--- config.mk ---
export PLATFORM = ihp-sg13g2
export DESIGN_NAME = taylor_series_cu_flat
export DESIGN_NICKNAME = d
export VERILOG_FILES = /design/src/rtl/taylor_pkg.sv /design/src/rtl/taylor_series_cu_if.sv /design/src/rtl/taylor_coef_rom.sv /design/src/rtl/taylor_series_cu.sv /design/src/flat_wrapper.sv
export SDC_FILE = /design/constraint.sdc
export NUM_CORES = 1
export LEC_CHECK = 0
export BUFFER_PORTS_ARGS = -buffer_cell sg13g2_buf_2
export CELL_PAD_IN_SITES_DETAIL_PLACEMENT = 0
export CELL_PAD_IN_SITES_GLOBAL_PLACEMENT = 1
export CORE_UTILIZATION = 40
export CTS_BUF_LIST = sg13g2_buf_4 sg13g2_buf_8
export CTS_CLUSTER_DIAMETER = 50
export DETAILED_ROUTE_END_ITERATION = 8
export HOLD_SLACK_MARGIN = 0.05
export PLACE_DENSITY_LB_ADDON = 0.1
export SETUP_SLACK_MARGIN = 0.05
export SKIP_CTS_REPAIR_TIMING = 1
export SLEW_MARGIN = 10
export SYNTH_ARGS = -nofsm -noshare
export SYNTH_HDL_FRONTEND = slang
export SYNTH_SLANG_ARGS = --single-unit
--- constraint.sdc ---
create_clock -name clk -period 1.5 [get_ports clk]
set_clock_uncertainty 0.05 [all_clocks]
set_input_delay 0.075 -clock clk [delete_from_list [all_inputs] [get_ports clk]]
set_output_delay 0.075 -clock clk [all_outputs]
set_load 0.02 [all_outputs]
--- src/rtl/taylor_pkg.sv ---
// rtl/taylor_pkg.sv - shared types, constants and 1/n! table for the Taylor-series control unit
package taylor_pkg;

  typedef enum logic [1:0] {
    MODE_EXP  = 2'd0,
    MODE_SIN  = 2'd1,
    MODE_COS  = 2'd2,
    MODE_RSVD = 2'd3
  } mode_e;

  typedef enum logic [2:0] {
    IDLE  = 3'd0,
    LOAD  = 3'd1,
    ITER  = 3'd2,
    DRAIN = 3'd3,
    DONE  = 3'd4
  } state_e;

  localparam logic [31:0] FP_ONE    = 32'h3F80_0000;
  localparam logic [31:0] SIGN_MASK = 32'h8000_0000;

  // 1/n! for n = 0..19, FP32 round-to-nearest
  localparam logic [31:0] INV_FACT [0:19] = '{
    32'h3F800000, 32'h3F800000, 32'h3F000000, 32'h3E2AAAAB, 32'h3D2AAAAB,
    32'h3C088889, 32'h3AB60B61, 32'h39500D01, 32'h37D00D01, 32'h3638EF1D,
    32'h3493F27E, 32'h32D7322B, 32'h310F76C7, 32'h2F309231, 32'h2D49CBA5,
    32'h2B573F9F, 32'h29573F9F, 32'h274A963C, 32'h253413C3, 32'h2317A4DA
  };

  // Reserved encoding folds onto EXP so the rest of the design only sees three modes
  function automatic mode_e norm_mode(input logic [1:0] m);
    case (m)
      2'd1:    return MODE_SIN;
      2'd2:    return MODE_COS;
      default: return MODE_EXP;
    endcase
  endfunction

endpackage

--- src/rtl/taylor_series_cu_if.sv ---
// rtl/taylor_series_cu_if.sv - request and datapath-control bundle of the Taylor-series control unit
interface taylor_series_cu_if #(
  parameter int DW = 32
);
  logic          start;
  logic [1:0]    mode;
  logic [DW-1:0] num;
  logic [DW-1:0] x;
  logic [DW-1:0] cf;
  logic [3:0]    k;
  logic          acc_clr;
  logic          acc_en;
  logic          pw_load;
  logic          pw_init_sel;
  logic          sq_en;
  logic          pw_en;
  logic          busy;
  logic          done;

  modport master (
    output start, mode, num,
    input  x, cf, k, acc_clr, acc_en, pw_load, pw_init_sel, sq_en, pw_en, busy, done
  );

  modport slave (
    input  start, mode, num,
    output x, cf, k, acc_clr, acc_en, pw_load, pw_init_sel, sq_en, pw_en, busy, done
  );
endinterface

--- src/rtl/taylor_coef_rom.sv ---
// rtl/taylor_coef_rom.sv - combinational (mode, k) -> signed FP32 series coefficient
module taylor_coef_rom
  import taylor_pkg::*;
(
  input  mode_e       mode_i,
  input  logic [3:0]  k_i,
  output logic [31:0] cf_o
);

  logic [4:0] idx;
  logic       neg;

  always_comb begin
    idx = {1'b0, k_i};
    neg = 1'b0;
    case (mode_i)
      MODE_SIN: begin
        idx = {k_i, 1'b1};
        neg = k_i[0];
      end
      MODE_COS: begin
        idx = {k_i, 1'b0};
        neg = k_i[0];
      end
      default: begin
        idx = {1'b0, k_i};
        neg = 1'b0;
      end
    endcase

    cf_o = (idx <= 5'd19) ? INV_FACT[idx] : 32'h0;
    // Alternating series terms only flip the sign bit; magnitude comes straight from the table
    if (neg) begin
      cf_o = cf_o ^ SIGN_MASK;
    end
  end

endmodule

--- src/rtl/taylor_series_cu.sv ---
// rtl/taylor_series_cu.sv - sequences the multiply/accumulate datapath through N_TERMS series terms
module taylor_series_cu
  import taylor_pkg::*;
#(
  parameter int N_TERMS   = 10,
  parameter int DRAIN_LAT = 1,
  parameter int DW        = 32
) (
  input  logic                 clk,
  input  logic                 res,
  taylor_series_cu_if.slave    bus
);

  localparam logic [3:0] K_LAST     = 4'(N_TERMS - 1);
  localparam logic [2:0] DRAIN_LAST = 3'(DRAIN_LAT);

  state_e        state_q;
  mode_e         mode_q;
  mode_e         mode_d;
  logic [DW-1:0] x_q;
  logic [DW-1:0] cf_q;
  logic [31:0]   cf_d;
  logic [3:0]    k_q;
  logic [3:0]    k_d;
  logic [2:0]    drain_q;
  logic          acc_clr_q;
  logic          acc_en_q;
  logic          pw_load_q;
  logic          pw_init_sel_q;
  logic          sq_en_q;
  logic          pw_en_q;
  logic          busy_q;
  logic          done_q;

  assign mode_d = norm_mode(bus.mode);
  // Coefficient is looked up for the term about to be presented, so it lands in cf_q with its k
  assign k_d    = (state_q == LOAD) ? 4'd0 : k_q + 4'd1;

  taylor_coef_rom u_coef_rom (
    .mode_i (mode_q),
    .k_i    (k_d),
    .cf_o   (cf_d)
  );

  always_ff @(posedge clk) begin
    if (res) begin
      state_q       <= IDLE;
      mode_q        <= MODE_EXP;
      x_q           <= '0;
      cf_q          <= '0;
      k_q           <= '0;
      drain_q       <= '0;
      acc_clr_q     <= 1'b0;
      acc_en_q      <= 1'b0;
      pw_load_q     <= 1'b0;
      pw_init_sel_q <= 1'b0;
      sq_en_q       <= 1'b0;
      pw_en_q       <= 1'b0;
      busy_q        <= 1'b0;
      done_q        <= 1'b0;
    end else begin
      cf_q          <= '0;
      k_q           <= '0;
      acc_clr_q     <= 1'b0;
      acc_en_q      <= 1'b0;
      pw_load_q     <= 1'b0;
      pw_init_sel_q <= 1'b0;
      sq_en_q       <= 1'b0;
      pw_en_q       <= 1'b0;
      done_q        <= 1'b0;

      case (state_q)
        IDLE: begin
          if (bus.start) begin
            state_q       <= LOAD;
            x_q           <= bus.num;
            mode_q        <= mode_d;
            busy_q        <= 1'b1;
            acc_clr_q     <= 1'b1;
            pw_load_q     <= 1'b1;
            pw_init_sel_q <= (mode_d == MODE_SIN);
            sq_en_q       <= (mode_d != MODE_EXP);
          end
        end

        LOAD: begin
          state_q  <= ITER;
          k_q      <= k_d;
          cf_q     <= cf_d;
          acc_en_q <= 1'b1;
          pw_en_q  <= (k_d != K_LAST);
        end

        ITER: begin
          if (k_q == K_LAST) begin
            if (DRAIN_LAT == 0) begin
              state_q <= DONE;
              busy_q  <= 1'b0;
              done_q  <= 1'b1;
            end else begin
              state_q <= DRAIN;
              drain_q <= 3'd1;
            end
          end else begin
            k_q      <= k_d;
            cf_q     <= cf_d;
            acc_en_q <= 1'b1;
            pw_en_q  <= (k_d != K_LAST);
          end
        end

        DRAIN: begin
          if (drain_q == DRAIN_LAST) begin
            state_q <= DONE;
            busy_q  <= 1'b0;
            done_q  <= 1'b1;
          end else begin
            drain_q <= drain_q + 3'd1;
          end
        end

        DONE: begin
          state_q <= IDLE;
        end

        default: begin
          state_q <= IDLE;
          busy_q  <= 1'b0;
        end
      endcase
    end
  end

  assign bus.x           = x_q;
  assign bus.cf          = cf_q;
  assign bus.k           = k_q;
  assign bus.acc_clr     = acc_clr_q;
  assign bus.acc_en      = acc_en_q;
  assign bus.pw_load     = pw_load_q;
  assign bus.pw_init_sel = pw_init_sel_q;
  assign bus.sq_en       = sq_en_q;
  assign bus.pw_en       = pw_en_q;
  assign bus.busy        = busy_q;
  assign bus.done        = done_q;

endmodule

--- src/flat_wrapper.sv ---
// flat-port wrapper written by rule: the top's interface ports become plain ports
module taylor_series_cu_flat import taylor_pkg::*;
#(
  parameter int N_TERMS   = 10,
  parameter int DRAIN_LAT = 1,
  parameter int DW        = 32
)
  (clk, res, bus_start, bus_mode, bus_num, bus_x, bus_cf, bus_k, bus_acc_clr, bus_acc_en, bus_pw_load, bus_pw_init_sel, bus_sq_en, bus_pw_en, bus_busy, bus_done);
  taylor_series_cu_if #(.DW(DW)) bus_i ();
  input  logic clk;
  input  logic res;
  input wire logic [$bits(bus_i.start)-1:0] bus_start;
  input wire logic [$bits(bus_i.mode)-1:0] bus_mode;
  input wire logic [$bits(bus_i.num)-1:0] bus_num;
  output wire logic [$bits(bus_i.x)-1:0] bus_x;
  output wire logic [$bits(bus_i.cf)-1:0] bus_cf;
  output wire logic [$bits(bus_i.k)-1:0] bus_k;
  output wire logic [$bits(bus_i.acc_clr)-1:0] bus_acc_clr;
  output wire logic [$bits(bus_i.acc_en)-1:0] bus_acc_en;
  output wire logic [$bits(bus_i.pw_load)-1:0] bus_pw_load;
  output wire logic [$bits(bus_i.pw_init_sel)-1:0] bus_pw_init_sel;
  output wire logic [$bits(bus_i.sq_en)-1:0] bus_sq_en;
  output wire logic [$bits(bus_i.pw_en)-1:0] bus_pw_en;
  output wire logic [$bits(bus_i.busy)-1:0] bus_busy;
  output wire logic [$bits(bus_i.done)-1:0] bus_done;
  assign bus_i.start = bus_start;
  assign bus_i.mode = bus_mode;
  assign bus_i.num = bus_num;
  assign bus_x = bus_i.x;
  assign bus_cf = bus_i.cf;
  assign bus_k = bus_i.k;
  assign bus_acc_clr = bus_i.acc_clr;
  assign bus_acc_en = bus_i.acc_en;
  assign bus_pw_load = bus_i.pw_load;
  assign bus_pw_init_sel = bus_i.pw_init_sel;
  assign bus_sq_en = bus_i.sq_en;
  assign bus_pw_en = bus_i.pw_en;
  assign bus_busy = bus_i.busy;
  assign bus_done = bus_i.done;
  taylor_series_cu #(.N_TERMS(N_TERMS), .DRAIN_LAT(DRAIN_LAT), .DW(DW)) u_core (.clk(clk), .res(res), .bus(bus_i));
endmodule
# Word level (Yosys, flattened, before mapping)
# Memory sizes are Yosys's and may differ from the RTL's.
# Cells that the tools add are included.
# word_totals
register_bits,83
latch_bits,0
ram_bits,0
romBits,1024
inputBits,37
wordCells,80
mem_count,1
# op_classes
add_sub_neg,2
n_mul,0
div,0
order_cmp,2
eq_ne,16
shift,0
muxes,28
bitwise_logic,6
reduce_logical,12
# memory_table
memory,depth,word_bits,read_ports,rd_clocked_by_memory_dff,wr,line_no,source
(no name shown),32,32,1,0,0,taylor_coef_rom.sv:31,cf_o = (idx <= 5'd19) ? INV_FACT[idx] : 32'h0;
# op_table
operator,n
2-to-1 mux 32 bit,5
one-hot mux 32 bit (2 select lines),1
2-to-1 mux 3 bit,5
one-hot mux 3 bit (4 select lines),1
one-hot mux 5 bit (2 select lines),1
AND reduction 3 bit,3
2-to-1 mux 4 bit,2
one-hot mux 4 bit (2 select lines),1
2-to-1 mux 1 bit,7
"== test 2 x 1 -> 1 bit, second input constant",3
"== test 3 x 1 -> 1 bit, second input constant",2
"== test 3 x 2 -> 1 bit, second input constant",2
"greater-or-equal comparator 6 bit, second input constant",1
NOT 5 -> 6 bit,1
one-hot mux 3 bit (2 select lines),1
OR reduction 2 bit,3
OR reduction 3 bit,2
"less-or-equal comparator 5 bit, second input constant",1
NOT 1 bit,5
"adder 4 x 1 -> 4 bit, second input constant",1
"== test 2 bit, second input constant",2
"== test 4 bit, second input constant",1
"inequality test 2 x 1 -> 1 bit, second input constant",2
"inequality test 2 bit, second input constant",2
other kinds (9),11

# Depth between registers and ports, before layout
# Gate-level depths: netlist of run 1.
# logic_depth
depth_word,12
mapped_depth,10
mapped_depth_nobuf,7

# Hierarchy
# From an unflattened synthesis of run 1, not the netlist that was laid out.
# hier_totals
hier_cells,635
hier_area_um2,9494.0
# by_module_without_submodules
module,n_inst,cells_each,area_each_um2,seq_area_each_um2
taylor_series_cu,1,265,5813.8,4066.1
taylor_coef_rom,1,370,3680.2,0.0

# Worst setup path before layout of run 1
# No wires, ideal clock.
# synth_path
kind,register -> register
from,"reg u_core.k_q[1], in the netlist u_core.bus.k[1]"
to,"reg u_core.cf_q[5], in the netlist u_core.bus.cf[5]"
t_arrival_ns,1.279
required_time_ns,1.330
setup_slack_ns,0.051
path_stages_with_launch,10
n_path_buf,3
period_less_slack_ns,1.449
cell_sequence,dfrbpq_1 > nand3_1 > buf_1 > xnor2_1 > or2_1 > buf_8 > nand3_1 > buf_8 > or4_1 > nand3_1
# synth_via
elab_chain_len,11
word_cells_on_any_way,13
# synth_lines
item,line_no,source
"start, declared",taylor_series_cu.sv:23,logic [3:0] k_q;
"start signal, assigned",taylor_series_cu.sv:88,k_q <= k_d;
"start signal, assigned",taylor_series_cu.sv:105,k_q <= k_d;
adder 4 x 1 -> 4 bit,taylor_series_cu.sv:37,assign k_d = (state_q == LOAD) ? 4'd0 : k_q + 4'd1;
2-to-1 mux 4 bit,taylor_series_cu.sv:37,
one-hot mux 5 bit (2 select lines),taylor_coef_rom.sv:16,case (mode_i)
NOT 5 -> 6 bit (implied by the code),taylor_coef_rom.sv:31,
memory (32 x 32 bit),-,
2-to-1 mux 32 bit (implied by the code) (2 in a row),taylor_coef_rom.sv:31,
2-to-1 mux 32 bit,taylor_coef_rom.sv:31,
2-to-1 mux 32 bit,taylor_coef_rom.sv:33,if (neg) begin
2-to-1 mux 32 bit,taylor_series_cu.sv:95,if (k_q == K_LAST) begin
one-hot mux 32 bit (2 select lines) *,taylor_series_cu.sv:72,case (state_q)
"end signal, assigned",taylor_series_cu.sv:62,cf_q <= '0;
"end signal, assigned",taylor_series_cu.sv:89,cf_q <= cf_d;
"end signal, assigned",taylor_series_cu.sv:106,cf_q <= cf_d;
"end, declared",taylor_series_cu.sv:21,logic [DW-1:0] cf_q;
# Every way passes the cells marked *; elsewhere a longest branch is shown, timed or not. The select of a mux whose other input is x is not followed.
# A chain may end at the register's enable or synchronous reset.

# Worst setup path in the final report of run 1
# layout_path
from,reg u_core.mode_q[1]
to,"reg u_core.cf_q[26], in the netlist u_core.bus.cf[26]"
# layout_via
elab_chain_len,10
word_cells_on_any_way,12
# layout_lines
item,line_no,source
"start, declared",taylor_series_cu.sv:18,mode_e mode_q;
"start signal, assigned",taylor_series_cu.sv:77,mode_q <= mode_d;
== test 2 bit / == test 2 x 1 -> 1 bit (equally long branches),taylor_coef_rom.sv:16,
one-hot mux 5 bit (2 select lines) *,taylor_coef_rom.sv:16,
NOT 5 -> 6 bit (implied by the code),taylor_coef_rom.sv:31,
memory (32 x 32 bit),-,
2-to-1 mux 32 bit (implied by the code) (2 in a row),taylor_coef_rom.sv:31,
2-to-1 mux 32 bit *,taylor_coef_rom.sv:31,
2-to-1 mux 32 bit *,taylor_coef_rom.sv:33,
2-to-1 mux 32 bit,taylor_series_cu.sv:95,
one-hot mux 32 bit (2 select lines) *,taylor_series_cu.sv:72,
# Marked as above.

==> results of run 1 <==
final timing paths:
path	startpoint	to	slack (ns)	depth (start not counted)
worst max-delay path	u_core.mode_q[1]$_SDFFE_PP0P_	u_core.bus.cf[26]$_SDFF_PP0_	-0.03	9
worst min-delay path	bus_start	u_core.state_q[0]$_SDFFE_PP0P_	0.12	5
worst max register to register	u_core.mode_q[1]$_SDFFE_PP0P_	u_core.bus.cf[26]$_SDFF_PP0_	-0.03	9
worst min register to register	u_core.bus.x[10]$_SDFFE_PP0P_	u_core.bus.x[10]$_SDFFE_PP0P_	0.25	2
worst max-delay path, delay by kind of cell, from the launching register on:
family          cells  cell delay (ns)
compound gates      2             0.33
xor+xnor            1             0.17
buf+inv             3             0.33
flops               1             0.21
mux                 1             0.12
simple gates        2             0.20
registers in the layout, summed over array words and instances, names as in the netlist:
| register | flops |
|---|---|
| u_core.bus.x | 32 |
| u_core.bus.cf | 31 |
| u_core.bus.k | 4 |
| u_core.drain_q | 3 |
| u_core.state_q | 3 |
| u_core.mode_q | 2 |
| u_core.bus.acc_clr | 1 |
| u_core.bus.acc_en | 1 |
| u_core.bus.busy | 1 |
| u_core.bus.done | 1 |
| u_core.bus.pw_en | 1 |
| u_core.bus.pw_init_sel | 1 |
| u_core.bus.sq_en | 1 |
area by class of cell:
type                            instances  area (um^2)
Clock inverter                         14         76.2
Fill cell                            1146         8320
Inverter                               12         74.4
Multi-Input combinational cell        404         3920
Sequential cell                        82         4030
Clock buffer                           17          401
Timing Repair Buffer                  316         3400
Tie cell                               83          602
cells in the final DEF, fill, tap and decap left out, types with 5 or more instances in the layout:
cell             n
nor2_2           9
xnor2_1          5
dfrbpq_1        76
buf_1          107
a21oi_1         67
nor2_1          30
a21o_1           5
buf_2          137
mux2_1           6
a221oi_1        10
nor3_2           5
or2_1            8
and2_1           8
nand3_1         23
nor4_2           7
buf_8           37
a22oi_1         13
dlygate4sd3_1   36
nand2_1         91
buf_4           13
o21ai_1         35
tiehi           82
nor2b_1          8
inv_1           23
nand2b_1         5
nand2_2          6
dfrbpq_2         6
a21oi_2          9
nor3_1          30
power by group:
group,switching (mW),total (mW),internal [mW]
registers,0.0425,3.18,3.14
clock network,0.605,1.46,0.853
logic,0.584,1.04,0.460
per-stage QoR:
stage                     cells  total power [mW]  setup TNS, ns
after CTS                   857              5.56        -0.0946
after detailed placement    826              4.08         -0.110
after floorplan             634              3.75              0
final                       928              5.69        -0.0299
after global routing        928              5.92         -0.281
after global placement      826              4.06        -0.0341
Yosys cell counts (3+ instances only):
| master | count |
|---|---|
| xnor2_1 | 5 |
| mux2_1 | 6 |
| nand2b_1 | 7 |
| inv_1 | 11 |
| buf_4 | 11 |
| nor4_1 | 8 |
| nor3_1 | 34 |
| nand4_1 | 3 |
| nor2_1 | 38 |
| a22oi_1 | 13 |
| a21o_1 | 5 |
| dfrbpq_1 | 82 |
| a21oi_1 | 75 |
| nand3_1 | 23 |
| xor2_1 | 4 |
| and2_1 | 9 |
| nand2_1 | 96 |
| or2_1 | 8 |
| a221oi_1 | 10 |
| nand3b_1 | 4 |
| o21ai_1 | 35 |
| buf_8 | 8 |
| nor2b_1 | 8 |
| buf_2 | 9 |
| buf_1 | 24 |
cells by family after synthesis:
group	share of synthesized area
flip-flops	0.474
multiplexers	0.0128
AND/OR/NAND/NOR	0.251
other	0.00171
XOR/XNOR	0.0154
buffers and inverters	0.0845
AO/OA/AOI/OAI	0.161
metal layers:
layer	share of wire	routed length [um]	GRT usage
Metal5	0	0	0
Metal2	0.53	11600	0.225
Metal3	0.40	8820	0.127
Metal4	0.071	1550	0.00383
==> results by group, run 1 <==
Synth
  – Area share of the largest cell type after synthesis: 0.474
  – Largest area contributor in the netlist: dfrbpq_1
  – Main synth FF type: dfrbpq_1
  – Yosys cell types: 40
  – Register bit total from synthesis: 82
  – Syn Inst Count: 553
  – Synthesized area per cell: 15.3 um^2
  – Synth warn: 1
  – Seq/Total Area, Yosys: 0.474
  – Cell area after synthesis: 8480 um^2
  – Synth top area cells: dfrbpq_1, nand2_1, a21oi_1

Die
  – Core ar.: 20800 um^2
  – Die Wd: 181 um
  – Initial Util: 0.407
  – Overall die height: 181 um
  – I/O pin cnt: 113
  – Tapcells: 0
  – Die ar.: 32600 um^2
  – Core Rows: 38

Critical path
  – Cell Chain, Critical Path: buf_8 -> xor2_1 -> buf_2 -> nor2_2 -> a21o_1 -> buf_8 -> mux2_1 -> a221oi_1 -> or3_1
  – Worst-path fanout max: 6
  – Slowest CP cell: dfrbpq_2
  – Critical path arrival: 1.59 ns
  – Critical Path End Type: flip-flop
  – Critical path data required time: 1.56 ns
  – Crit start category: flip-flop
  – Crit Path Category: flip-flop to flip-flop
  – Crit path largest cell delay: 0.21 ns
  – Critical path's most frequent cell: buf_8

GRT
  – Initial antenna violation count: 0
  – Largest net degree at the start of global routing: 17
  – First-pass GRT wire length: 32.4 mm
  – Vias in the first global route: 4934
  – Grt total ovfl: 0
  – Gr usage total: 0.0861

Drt
  – Detailed Route Iter0 Violations: 369
  – Remaining routing DRC violations: 0
  – Avg WL per Cell: 23.7 um
  – Pre-antenna DRT Iters: 5
  – Final WL: 22.0 mm
  – Remaining antenna violation count: 0
  – Via count: 5182
  – Avg Vias per Cell: 5.58

Cells and area
  – Antenna Cells: 0
  – Share of layout cells above drive strength 1: 0.259
  – Core Util, Final: 0.601
  – Fin area: 12500 um^2
  – Area delta synth->final: 47.5%
  – Fin nets: 953

Clock tree
  – Worst-path clk slew: 0.03 ns
  – CTS sink cnt: 82
  – TritonCTS clock tree: done
  – CTS H-Tree Depth: 4
  – Root buf cell: buf_8
  – Clock buffer depth: 2
  – Worst skew pair latency: 0.23 ns
  – Cts bufs inserted: 17

Timing
  – Setup repair after global routing missed its margin: true
  – Fin crit share: 1.02
  – Tmin final: 1.53 ns
  – Worst Tran Pin Value: 0.254 ns
  – Pins Over Slew Limit: 0
  – Fin Hold WS: 0.121 ns
  – Max-fanout violation count: 1
  – Endpoints failing hold: 0
  – Final WS setup: -0.0299 ns
  – Relative slew slack: 0.899
  – # setup viols final: 1
  – Fmax achieved: 654 MHz

Placement
  – # port buffers: 111
  – GPL Wtd Cong: 0.535
  – Detailed Place HPWL: 16.6 mm
  – Pre-CTS setup slack: -0.0367 ns
  – Placement Cell Area: 10600 um^2

Run status
  – Run status: finished with violations
  – Violated checks: max-fanout violations, negative setup slack

Min path
  – Worst hold path type: input port to flip-flop

Pwr
  – Maximum VDD drop: 11.4 mV
  – Leakage: 600 nW
  – Pwr dens: 455 nW/um^2

Job
  – Number of max-cap violations: 0
(Power assumes the default switching activity.)
==> run 2, diff against run 1 <==
--- a/config.mk
+++ b/config.mk
@@ -8,12 +8,13 @@
 export BUFFER_PORTS_ARGS = -buffer_cell sg13g2_buf_2
 export CELL_PAD_IN_SITES_DETAIL_PLACEMENT = 0
 export CELL_PAD_IN_SITES_GLOBAL_PLACEMENT = 1
+export CORE_MARGIN = 22
 export CORE_UTILIZATION = 40
 export CTS_BUF_LIST = sg13g2_buf_4 sg13g2_buf_8
 export CTS_CLUSTER_DIAMETER = 50
 export DETAILED_ROUTE_END_ITERATION = 8
 export HOLD_SLACK_MARGIN = 0.05
-export PLACE_DENSITY_LB_ADDON = 0.1
+export PLACE_DENSITY_LB_ADDON = 0.12
 export SETUP_SLACK_MARGIN = 0.05
 export SKIP_CTS_REPAIR_TIMING = 1
 export SLEW_MARGIN = 10
==> run 2 against run 1 <==
The flow finishes with violations (max-fanout violations). First-iteration DRC count decreased by 28%. Via count is 2.6% lower. Flip-flop and latch count unchanged. Clock-buffer cell count did not move. Critical endpoint unchanged. Critical path type unchanged.
==> results by group, run 2 (synthesized netlist as in run 1, its figures left out) <==
Clock tree
  – Root buf cell: buf_8
  – CTS H-Tree Depth: 4 (unchanged)
  – Worst-path clk slew: 0.03 ns (about the same)
  – Clock buffer depth: 2 (unchanged)
  – TritonCTS clock tree: done
  – Cts bufs inserted: 17 (unchanged)
  – CTS sink cnt: 82 (unchanged)
  – Worst skew pair latency: 0.23 ns (about the same)

Job
  – Number of max-cap violations: 0 (unchanged)

Drt
  – Final WL: 22.1 mm (+0.40%)
  – Detailed-routed wire length on Metal3: 9.08 mm (+3.0%)
  – Remaining antenna violation count: 0 (unchanged)
  – Avg Vias per Cell: 5.50 (-1.5%)
  – Via count: 5045 (-2.6%)
  – Remaining routing DRC violations: 0 (unchanged)
  – Avg WL per Cell: 24.1 um (+1.6%)
  – Highest routed layer: Metal4
  – WL Metal2: 11.8 mm (+1.9%)
  – WL Metal4: 1.17 mm (-25%)
  – Pre-antenna DRT Iters: 4 (-1)
  – Detailed Route Iter0 Violations: 264 (-28%)

Placement
  – # port buffers: 111 (unchanged)
  – # placed instances: 826 (unchanged)
  – GPL Wtd Cong: 0.557 (+4.1%)
  – Detailed Place HPWL: 17.0 mm (+2.5%)
  – Pre-CTS setup slack: -0.0589 ns (-0.0222 ns)

Timing
  – Pins Over Slew Limit: 0 (unchanged)
  – Max-fanout violation count: 1 (unchanged)
  – Setup repair after global routing missed its margin: true
  – Relative slew slack: 0.889 (-0.00972)
  – Fmax achieved: 685 MHz (+4.9%)
  – Tmin final: 1.46 ns (-0.0710 ns)
  – Fin crit share: 0.973 (-0.0473)
  – Final WS setup: 0.0411 ns (+0.0710 ns)
  – # setup viols final: 0 (-1)
  – Worst Tran Pin Value: 0.278 ns (+0.0244 ns)
  – Endpoints failing hold: 0 (unchanged)

GRT
  – Grt total ovfl: 0 (unchanged)
  – Largest net degree at the start of global routing: 17 (unchanged)
  – Vias in the first global route: 4949 (+0.30%)
  – Initial antenna violation count: 0 (unchanged)
  – First-pass GRT wire length: 32.8 mm (+1.3%)
  – Gr usage total: 0.0800 (-0.00607)

Critical path
  – Critical path arrival: 1.53 ns (-0.06 ns)
  – Cell Chain, Critical Path: xnor2_1 -> buf_2 -> buf_2 -> a21o_1 -> and4_2 -> mux2_1 -> a221oi_1 -> or3_1
  – FF-to-FF setup slack: 0.04 ns (+0.07 ns)
  – Crit start category: flip-flop
  – Worst-path fanout max: 6 (unchanged)
  – Critical path data required time: 1.57 ns (about the same)
  – Critical Path End Type: flip-flop
  – Crit path largest cell delay: 0.24 ns (+0.03 ns)
  – Critical path's most frequent cell: buf_2
  – Crit Path Category: flip-flop to flip-flop
  – Slowest CP cell: and4_2

Die
  – Overall die height: 190 um (+5.0%)
  – Core ar.: 20900 um^2 (+0.33%)
  – Core Rows: 38 (unchanged)
  – Tapcells: 0 (unchanged)
  – Die ar.: 36000 um^2 (+10%)
  – I/O pin cnt: 113 (unchanged)
  – Initial Util: 0.406 (-0.00134)
  – Die Wd: 190 um (+5.0%)

Cells and area
  – Fin cells: 917 (-1.2%)
  – Core Util, Final: 0.581 (-0.0197)
  – Area delta synth->final: 43.1%
  – Number of flip-flops in the largest register: 32 (unchanged)
  – Fill cells: 1179 (+2.9%)
  – Antenna Cells: 0 (unchanged)
  – Share of layout cells above drive strength 1: 0.238 (-0.0209)
  – Fin nets: 942 (-1.2%)
  – Commonest non-fill, non-tap cell in the layout: buf_2
  – Most frequent cells in the layout: buf_2, buf_1, nand2_1

Pwr
  – Leakage: 616 nW (+2.6%)
  – Pwr dens: 467 nW/um^2 (+2.6%)
  – Maximum VDD drop: 14.7 mV (+29%)

Min path
  – Worst hold path type: input port to flip-flop

Run status
  – Violated checks: max-fanout violations
  – Run status: finished with violations
[run 2: per-layer routing]
layer	vias up	global-route usage
Metal1	2600	-
Metal2	2269	0.208
Metal3	176	0.121
Metal4	0	0.00162
Metal5	-	0
[run 2: report_power, final]
group          switching (mW)  internal (mW)
combinational           0.585          0.440
clock                   0.601          0.853
sequential             0.0438           3.14
total                    1.23           4.43
[run 2: cell type report]
class,count,area [um^2],area share
Inverter,12,68.9,0.00568
Tie cell,83,602,0.0496
Multi-Input combinational cell,404,3880,0.320
Clock buffer,17,401,0.0330
Sequential cell,82,4030,0.332
Clock inverter,14,76.2,0.00628
Timing Repair Buffer,305,3080,0.254
[run 2: worst max-delay path: cells and delay by family (launching register included)]
kind | cells | cell delay, ns
compound gates | 2 | 0.27
simple gates | 2 | 0.35
flops | 1 | 0.20
mux | 1 | 0.19
buf+inv | 2 | 0.21
xor+xnor | 1 | 0.09
[run 2: final timing paths]
path,from,endpoint,depth (start not counted)
worst max-delay path,u_core.mode_q[0]$_SDFFE_PP0P_,u_core.bus.cf[26]$_SDFF_PP0_,8
worst max register to register,u_core.mode_q[0]$_SDFFE_PP0P_,u_core.bus.cf[26]$_SDFF_PP0_,8
worst min-delay path,bus_start,u_core.state_q[0]$_SDFFE_PP0P_,5
worst min register to register,u_core.bus.x[16]$_SDFFE_PP0P_,u_core.bus.x[16]$_SDFFE_PP0P_,2
[run 2: per-stage QoR]
| stage | total power, mW | TNS, ns | area, um^2 | hold WS, ns |
|---|---|---|---|---|
| floorplan | 3.75 | 0 | 9070 | 0.126 |
| global placement | 4.10 | 0 | 10600 | 0.195 |
| detailed placement | 4.11 | -0.223 | 10600 | 0.199 |
| CTS | 5.59 | -0.461 | 11100 | -0.0551 |
| global route | 5.92 | -0.274 | 12100 | 0.138 |
| finish | 5.66 | 0 | 12100 | 0.116 |
